File: src/rtl/store_write_buffer.sv
// Registered store path: decodes SB/SH/SW, checks alignment and region access,
// and queues byte-enabled, lane-replicated writes in a FIFO toward memory.
module store_write_buffer #(
  parameter int                       NUM_REGIONS = 3,
  parameter int                       DEPTH       = 4,
  parameter logic [4*NUM_REGIONS-1:0] REGION_BASE = {4'b1100, 4'b0010, 4'b0001},
  parameter logic [4*NUM_REGIONS-1:0] REGION_MASK = {4'b1111, 4'b1110, 4'b1101},
  parameter logic [NUM_REGIONS-1:0]   PROT_MASK   = 3'b010,
  localparam int                      CW          = $clog2(DEPTH) + 1
) (
  input  logic                   clk,
  input  logic                   rst,
  input  logic                   st_valid,
  output logic                   st_ready,
  input  logic [5:0]             st_opcode,
  input  logic [31:0]            st_addr,
  input  logic [31:0]            st_data,
  input  logic [31:0]            st_pc,
  output logic                   mem_valid,
  input  logic                   mem_ready,
  output logic [NUM_REGIONS-1:0] mem_region,
  output logic [3:0]             mem_we,
  output logic [31:0]            mem_addr,
  output logic [31:0]            mem_data,
  output logic [CW-1:0]          buf_count,
  output logic                   buf_empty,
  output logic                   misalign_err,
  output logic                   unmapped_err
);

  localparam int PW = $clog2(DEPTH);
  localparam logic [CW-1:0] DEPTH_C = CW'(DEPTH);
  localparam logic [5:0] OP_SB = 6'h28;
  localparam logic [5:0] OP_SH = 6'h29;
  localparam logic [5:0] OP_SW = 6'h2B;

  logic is_sb, is_sh, is_sw, accept, misaligned, push, pop;
  logic [NUM_REGIONS-1:0] region_hit;
  logic [3:0]  we_new;
  logic [31:0] data_new;

  logic [CW-1:0] count_reg, count_after_pop, count_next;
  logic [PW-1:0] wr_ptr_reg, rd_ptr_reg, rd_ptr_next;

  logic [NUM_REGIONS-1:0] region_mem [DEPTH];
  logic [3:0]             we_mem     [DEPTH];
  logic [29:0]            addr_mem   [DEPTH];
  logic [31:0]            data_mem   [DEPTH];

  logic                   mem_valid_reg, mem_valid_next;
  logic [NUM_REGIONS-1:0] mem_region_reg, mem_region_next;
  logic [3:0]             mem_we_reg, mem_we_next;
  logic [29:0]            mem_addr_reg, mem_addr_next;
  logic [31:0]            mem_data_reg, mem_data_next;
  logic                   misalign_err_reg, unmapped_err_reg;

  logic unused_pc;
  assign unused_pc = ^{st_pc[31], st_pc[29:0]};

  assign is_sb = (st_opcode == OP_SB);
  assign is_sh = (st_opcode == OP_SH);
  assign is_sw = (st_opcode == OP_SW);

  assign st_ready   = (count_reg < DEPTH_C);
  assign accept     = st_valid && st_ready && (is_sb || is_sh || is_sw);
  assign misaligned = (is_sh && st_addr[0]) || (is_sw && (st_addr[1:0] != 2'b00));

  // Protected regions only count as a hit for privileged code.
  for (genvar gi = 0; gi < NUM_REGIONS; gi++) begin : g_region
    assign region_hit[gi] =
      ((st_addr[31:28] & REGION_MASK[4*gi +: 4]) ==
       (REGION_BASE[4*gi +: 4] & REGION_MASK[4*gi +: 4])) &&
      (!PROT_MASK[gi] || st_pc[30]);
  end

  assign push = accept && !misaligned && (region_hit != '0);
  assign pop  = mem_valid_reg && mem_ready;

  // Byte lane 0 (bit 3) is the lowest address: big-endian enables.
  always_comb begin
    we_new   = 4'b0000;
    data_new = st_data;
    if (is_sb) begin
      we_new   = 4'b1000 >> st_addr[1:0];
      data_new = {4{st_data[7:0]}};
    end else if (is_sh) begin
      we_new   = st_addr[1] ? 4'b0011 : 4'b1100;
      data_new = {2{st_data[15:0]}};
    end else if (is_sw) begin
      we_new   = 4'b1111;
    end
  end

  assign count_after_pop = count_reg - CW'(pop);
  assign count_next      = count_after_pop + CW'(push);
  assign rd_ptr_next     = pop ? rd_ptr_reg + PW'(1) : rd_ptr_reg;

  // Next head: bypass a store landing in an otherwise empty FIFO.
  always_comb begin
    mem_valid_next  = 1'b0;
    mem_region_next = '0;
    mem_we_next     = 4'b0000;
    mem_addr_next   = '0;
    mem_data_next   = '0;
    if (count_next != '0) begin
      mem_valid_next = 1'b1;
      if (push && (count_after_pop == '0)) begin
        mem_region_next = region_hit;
        mem_we_next     = we_new;
        mem_addr_next   = st_addr[31:2];
        mem_data_next   = data_new;
      end else begin
        mem_region_next = region_mem[rd_ptr_next];
        mem_we_next     = we_mem[rd_ptr_next];
        mem_addr_next   = addr_mem[rd_ptr_next];
        mem_data_next   = data_mem[rd_ptr_next];
      end
    end
  end

  always_ff @(posedge clk) begin
    if (push) begin
      region_mem[wr_ptr_reg] <= region_hit;
      we_mem[wr_ptr_reg]     <= we_new;
      addr_mem[wr_ptr_reg]   <= st_addr[31:2];
      data_mem[wr_ptr_reg]   <= data_new;
    end
  end

  always_ff @(posedge clk) begin
    if (rst) begin
      count_reg        <= '0;
      wr_ptr_reg       <= '0;
      rd_ptr_reg       <= '0;
      mem_valid_reg    <= 1'b0;
      mem_region_reg   <= '0;
      mem_we_reg       <= 4'b0000;
      mem_addr_reg     <= '0;
      mem_data_reg     <= '0;
      misalign_err_reg <= 1'b0;
      unmapped_err_reg <= 1'b0;
    end else begin
      count_reg        <= count_next;
      wr_ptr_reg       <= push ? wr_ptr_reg + PW'(1) : wr_ptr_reg;
      rd_ptr_reg       <= rd_ptr_next;
      mem_valid_reg    <= mem_valid_next;
      mem_region_reg   <= mem_region_next;
      mem_we_reg       <= mem_we_next;
      mem_addr_reg     <= mem_addr_next;
      mem_data_reg     <= mem_data_next;
      misalign_err_reg <= accept && misaligned;
      unmapped_err_reg <= accept && !misaligned && (region_hit == '0);
    end
  end

  assign mem_valid    = mem_valid_reg;
  assign mem_region   = mem_region_reg;
  assign mem_we       = mem_we_reg;
  assign mem_addr     = {mem_addr_reg, 2'b00};
  assign mem_data     = mem_data_reg;
  assign buf_count    = count_reg;
  assign buf_empty    = (count_reg == '0);
  assign misalign_err = misalign_err_reg;
  assign unmapped_err = unmapped_err_reg;

endmodule
File: config.mk
export PLATFORM = asap7
export DESIGN_NAME = store_write_buffer
export DESIGN_NICKNAME = d
export VERILOG_FILES = /design/src/rtl/store_write_buffer.sv
export SDC_FILE = /design/constraint.sdc
export NUM_CORES = 1
export LEC_CHECK = 0
export BUFFER_PORTS_ARGS = -buffer_cell BUFx2_ASAP7_75t_R
export CORE_ASPECT_RATIO = 1.5
export CORE_MARGIN = 0.75
export CORE_UTILIZATION = 60
export CORNER = WC
export CTS_BUF_LIST = BUFx4_ASAP7_75t_R BUFx8_ASAP7_75t_R
export DETAILED_ROUTE_END_ITERATION = 8
export GPL_TIMING_DRIVEN = 0
export HOLD_SLACK_MARGIN = 6.0
export PLACE_DENSITY_LB_ADDON = 0.25
export SLEW_MARGIN = 10
export SYNTH_ARGS = -nofsm -noshare
export SYNTH_HDL_FRONTEND = slang
export SYNTH_SLANG_ARGS = --single-unit
File: constraint.sdc
# times in ps, capacitances in fF
create_clock -name clk -period 559 [get_ports clk]
set_input_delay 27.95 -clock clk [delete_from_list [all_inputs] [get_ports clk]]
set_output_delay 27.95 -clock clk [all_outputs]
set_load 5 [all_outputs]
==> results.md, run 1 <==
* Status: complete, but fails checks
* Failing checks: setup timing
* M3 Usage GRT at 33.6%
* Clk buf depth at 3
* DRC errors left at 0
* Core area at 389 µm²
* Cell count after placement at roughly 2,100
* Max Fclk at 1.78 GHz
* CTS tree: built
* Final worst-path cycle share at 100%
* Worst endpoint required time at about 670 ps
* N_diodes at 0
* Most used cell, CP: BUFx2
* Max-Cap Viols at 0
* CTS Buf Count at 41
* Fin Setup TNS at -9.14 ps
* GR Layer Usage M4 at 2.75%
* First-pass GRT wire length at roughly 8.7 mm
* Area leader, netlist: DFFHQNx1
* Remaining global-route overflow at 0
* Clock Sinks at ~360
* Worst hold path class: in -> reg
* CP delay by family, top: buffers and inverters
* Final setup violation count at 5
* Syn Std Cell Area at roughly 240 µm²
* Vias after detailed routing at 17,700
* WL/cell at between 2 and 2.5 µm
* Final nets at 2,222
* Io pins at 185
* Final GP Congestion at 0.591
* Crit end category: flip-flop
* Hpwl dp at 3.93 mm
* IR drop worst, VDD at between 0.005 and 0.006 V
* Drt total wl at 5.72 mm
* DR vias/cell at 7.59
* Syn_area_per_cell at 0.134 µm²
* Layer with the highest usage: M3
* Total Power at 1.88 mW
* Ratio of cells with drive above 1 in the final layout at 36.4%
* Synth area leaders: DFFHQNx1, AOI211x1, AO21x1
* Register area share after synthesis at 43.7%
* CTS root buffer: BUFx8
* Worst Setup Slack, final at -2.50 ps
* Vias in the first global route at 16,600
* Unrepaired setup endpoints after global routing: yes
* P&R area growth vs syn at 16.5%
* Number of H-tree levels at 2
* Rows at 89
* DIE WIDTH at 17.7 µm
* Initial Utilization at roughly three fifths
* Port bufs at 148
* Synth cell types at 28
* Finished Layout Cells at 2,326
* Cell Chain, Critical Path: OR3x1 > BUFx2 > NAND2x1 > BUFx2 > BUFx2 > AOI211x1 > OR3x1 > OA211x2 > BUFx2
* Worst-path clk slew at ~24 ps
* Leakage power total at about 3700 nW
* Routing usage on M2 at 30.8%
* Final min period at 562 ps
* Register bit count reported by yosys at about 360
* Worst path max stage delay at 97 ps
* Layout Utilization at 70.9%
* Critical path's slowest cell: DFFHQNx1
* Synth Instances at ~1,800
* Largest net degree at the start of global routing at 20
* Critical path arrival at 671 ps
* Slew margin rel. at roughly 65%
* CP Launch Type: flip-flop
* Bufs and invs on worst path at 4
* Die height at 25.8 µm
* Post-route ant nets at 0
* Tightest Pin Transition at approximately 110 ps
* Worst Path Max Fanout at 10
* Initial DRC count at 346
* Skew final at 9.51 ps
* Max FFs per register at 128
* Drt first pass iters at 4
* Fin. Hold Viols at 0
* Crit path kind: reg -> reg
* Slew Limit Fails at 0
* Die Footprint at 458 µm²
* Synthesis Warnings at 1
* Pwr dens at just under 7000 mW/mm²
* Synth top area share at 43.7%
* GRT Total Usage at around 15%
* Clock Latency Late Sink at 120 ps
-- path summary, 6_finish.rpt --
path | from | to | slack [ps] | cells after the start
max | mem_valid | mem_addr_reg[17] | -3 | 9
min reg2reg | addr_mem[3][28] | addr_mem[3][28] | 78 | 1
max reg2reg | mem_valid | mem_addr_reg[17] | -3 | 9
min | st_data[8] | data_mem[1][8] | 15 | 4
-- stage by stage --
stage               cell area [µm²]  setup WS, ps  hold WS (ps)
detailed placement              253         -60.0          75.8
finish                          276         -2.50          14.7
CTS                             275          2.16          6.06
global placement                253         -56.6          75.8
floorplan                       237          8.43          38.1
global route                    276         -16.4          10.4
-- layer usage --
metal,routed length [µm],vias to the layer above,share of wire (%)
M1,-,6719,-
M2,1870,9450,33
M3,3050,1319,53
M4,595,166,10
M5,201,0,3.5
M6,0,0,0
M7,0,-,0
-- cell usage after synthesis, drive strengths merged --
cell and instances:
AOI211 139, XOR2 1, AND3 164, AOI22 1, OR3 76, AO21 240, OR5 1, OAI21 10
NOR3 1, AND2 21, OA21 79, AO22 1, NOR2 197, AND4 3, TIELO 1, INV 98
OR4 4, NAND2 74, OA211 69, DFFHQN 355, AOI21 4, AND5 1, XNOR2 5, BUF 224
-- report_power, final --
group          switching, mW  leakage, nW  internal, mW
sequential            0.0324         1120         0.733
clock                  0.204          204         0.289
combinational          0.348         2360         0.270
-- layout make-up --
cell class / instances / area (µm²)
repair buffers: 304 / 22.2
fillers: 1954 / 113
inverters: 98 / 4.29
clock inverters: 6 / 0.365
well taps: 178 / 5.19
flip-flops and latches: 355 / 104
tie cells: 2 / 0.0875
clock buffers: 69 / 10.8
multi-input cells: 1091 / 112
plain buffers: 223 / 17.2
-- worst reg2reg max path, stage by stage, from the launching register on --
cell,delay [ps]
DFFHQNx1,97
OR3x1,51
BUFx2,45
NAND2x1,37
BUFx2,62
BUFx2,77
AOI211x1,49
OR3x1,50
OA211x2,53
BUFx2,30
-- logic make-up after synthesis --
family                 Yosys count  share of synthesized area, %
XOR/XNOR                         6                         0.406
other                            1                        0.0185
AO/OA/AOI/OAI                  543                          26.7
buffers and inverters          322                          8.98
AND/OR/NAND/NOR                542                          20.1
flip-flops                     355                          43.7
-- timing repair --
| action | 4_1_cts | 5_1_grt |
|---|---|---|
| setup buffers | 3 | 2 |
| pin swaps | 1 | 1 |
| resized for setup | 5 | 17 |
| endpoints found under the hold margin | 290 | 4 |
| setup endpoints to repair | 203 | 114 |
| hold buffers | 149 | 2 |
-- cells in the final DEF, fill, tap and decap left out, drive strengths merged --
cell and instances:
AND2 21, AND3 164, AND4 3, AND5 1, AO21 240, AO22 1, AOI21 4, AOI211 139
AOI22 1, BUF 596, DFFHQN 355, INV 104, NAND2 74, NOR2 197, NOR3 1, OA21 79
OA211 69, OAI21 10, OR3 76, OR4 4, OR5 1, TIELO 2, XNOR2 5, XOR2 1
Note: power is estimated with default switching activity, not from simulation.
==> run 2: changes to the inputs <==
CELL_PAD_IN_SITES_DETAIL_PLACEMENT = 0   (was unset)
CELL_PAD_IN_SITES_GLOBAL_PLACEMENT = 1   (was unset)
CORE_UTILIZATION = 49   (was 60)
CTS_CLUSTER_DIAMETER = 20   (was unset)
==> results.md, run 2 (same netlist as run 1, synthesis figures left out) <==
* Rows at just under 100
* Slew margin rel. at 65.1%
* Slew Limit Fails at 0
* Commonest non-fill, non-tap cells in the layout: BUFx2, DFFHQNx1, AO21x1
* Cell Chain, Critical Path: NAND2x2 > AO21x1 > OR4x2 > BUFx6f > OR3x2 > BUFx6f > BUFx12f > OA211x2 > BUFx3
* Cell count after placement at 2,116
* Critical path arrival at 670 ps
* Most common cell after layout, fill and taps aside: BUFx2
* Ratio of cells with drive above 1 in the final layout at a little over a third
* Status: completed
* Worst Path Max Fanout at 10
* Total Power at 1.89 mW
* Drt first pass iters at 4
* Cell Area, Placed at approximately 250 µm²
* N_diodes at 0
* Final min period at 555 ps
* Wire length on M4 at 491 µm
* Crit path kind: reg -> reg
* Port bufs at 148
* Final GP Congestion at 0.586
* Die height at 28.4 µm
* Critical path's slowest cell: DFFHQNx2
* Fin. Hold Viols at 0
* Unrepaired setup endpoints after global routing: yes
* Tightest Pin Transition at 112 ps
* Hpwl dp at 4.17 mm
* Largest net degree at the start of global routing at 20
* Worst hold path class: in -> reg
* Routed M2 length at 2.17 mm
* IR drop worst, VDD at 0.00240 V
* Core area at approximately 480 µm²
* Clock Latency Late Sink at 120 ps
* Max FFs per register at 128
* Number of H-tree levels at 2
* Drt total wl at roughly 6.0 mm
* Crit end category: flip-flop
* Clock Sinks at 355
* First-pass GRT wire length at 9.06 mm
* Vias after detailed routing at 17,500
* CTS tree: built
* Vias in the first global route at 16,400
* Remaining global-route overflow at 0
* Pwr dens at 6820 mW/mm²
* R2r setup slk at 4 ps
* Worst-path clk slew at 23 ps
* Layout Utilization at between 50% and 60%
* Initial DRC count at 303
* Clk buf depth at 3
* DRC errors left at 0
* CTS Buf Count at 42
* Final nets at ~2,200
* Finished Layout Cells at 2,335
* Io pins at 185
* Leakage power total at 3690 nW
* Worst path max stage delay at 101 ps
* Post-route ant nets at 0
* DR vias/cell at 7.48
* Most used cell, CP: BUFx6f
* Initial Utilization at 49.4%
* CP Launch Type: flip-flop
* Fin Setup TNS at 0 ps
* Worst endpoint required time at 674 ps
* Cell area after layout at 276 µm²
* Skew final at 9.47 ps
* Max Fclk at 1.80 GHz
* Max-Cap Viols at 0
* CTS root buffer: BUFx8
* Die Footprint at 553 µm²
* Final setup violation count at 0
* GRT Total Usage at 13.0%
* Final worst-path cycle share at between 90 and 100%
* Routed wl M3 at 3.22 mm
* DIE WIDTH at 19.4 µm
* P&R area growth vs syn at 16.7%
* WL/cell at 2.59 µm
run 2: cell count changes in the layout (fill, tap and decap cells not counted):
cell / delta
DFFHQNx2: +1
INVx6: +1
OR4x2: +1
BUFx3: -6
BUFx2: -15
INVx2: +2
BUFx8: +3
BUFx4: -7
BUFx4f: +6
DFFHQNx1: -1
OR4x1: -1
BUFx6f: +4
BUFx12f: +1
run 2: critical path, delay by kind of cell, from the launching register on:
kind,cells,cell delay (ps)
buffers and inverters,4,149
flip-flops,1,101
AND/OR/NAND/NOR,3,198
AO/OA/AOI/OAI,2,88
run 2: what timing repair did:
item / in CTS / in global routing
gates resized for setup: 15 / 24
endpoints found under the setup margin: 240 / 100
endpoints found under the hold margin: 290 / 0
hold buffers: 143 / 0
setup buffers: 7 / 1
pin swaps: 4 / 4
run 2: power by group:
group	switching [mW]	leakage (nW)	internal [mW]	total, mW
clock network	0.211	206	0.288	0.499
registers	0.0328	1120	0.733	0.767
logic	0.348	2360	0.270	0.620
run 2: cell type report:
cell class,instances,area (µm²)
fill,2617,203
multi-input combinational,1091,112
sequential,355,104
timing repair buffer,299,22.0
buffer,218,17.3
clock buffer,65,10.6
tap,198,5.77
inverter,98,4.29
clock inverter,9,0.598
tie,2,0.0875
run 2: final timing paths:
| path | startpoint | end | depth (start not counted) |
|---|---|---|---|
| setup reg to reg | buf_count[2] | mem_addr_reg[25] | 9 |
| hold reg to reg | addr_mem[3][28] | addr_mem[3][28] | 1 |
| hold / removal | st_addr[29] | addr_mem[2][27] | 4 |
| setup / recovery | buf_count[2] | mem_addr_reg[25] | 9 |
run 2: metal layers:
metal	vias up	share of wire (%)	global-route usage, %
M5	0	2.7	2.64
M1	6699	-	-
M3	1058	53	30.1
M7	-	0	0
M4	163	8.1	2.11
M2	9553	36	27.9
M6	0	0	0
run 2: metrics by stage:
step	worst slack, ps	hold WS [ps]
floorplan	8.43	38.1
global placement	-107	75.9
detailed placement	-111	75.9
CTS	-10.3	9.16
global route	-4.95	9.71
finish	4.04	13.9
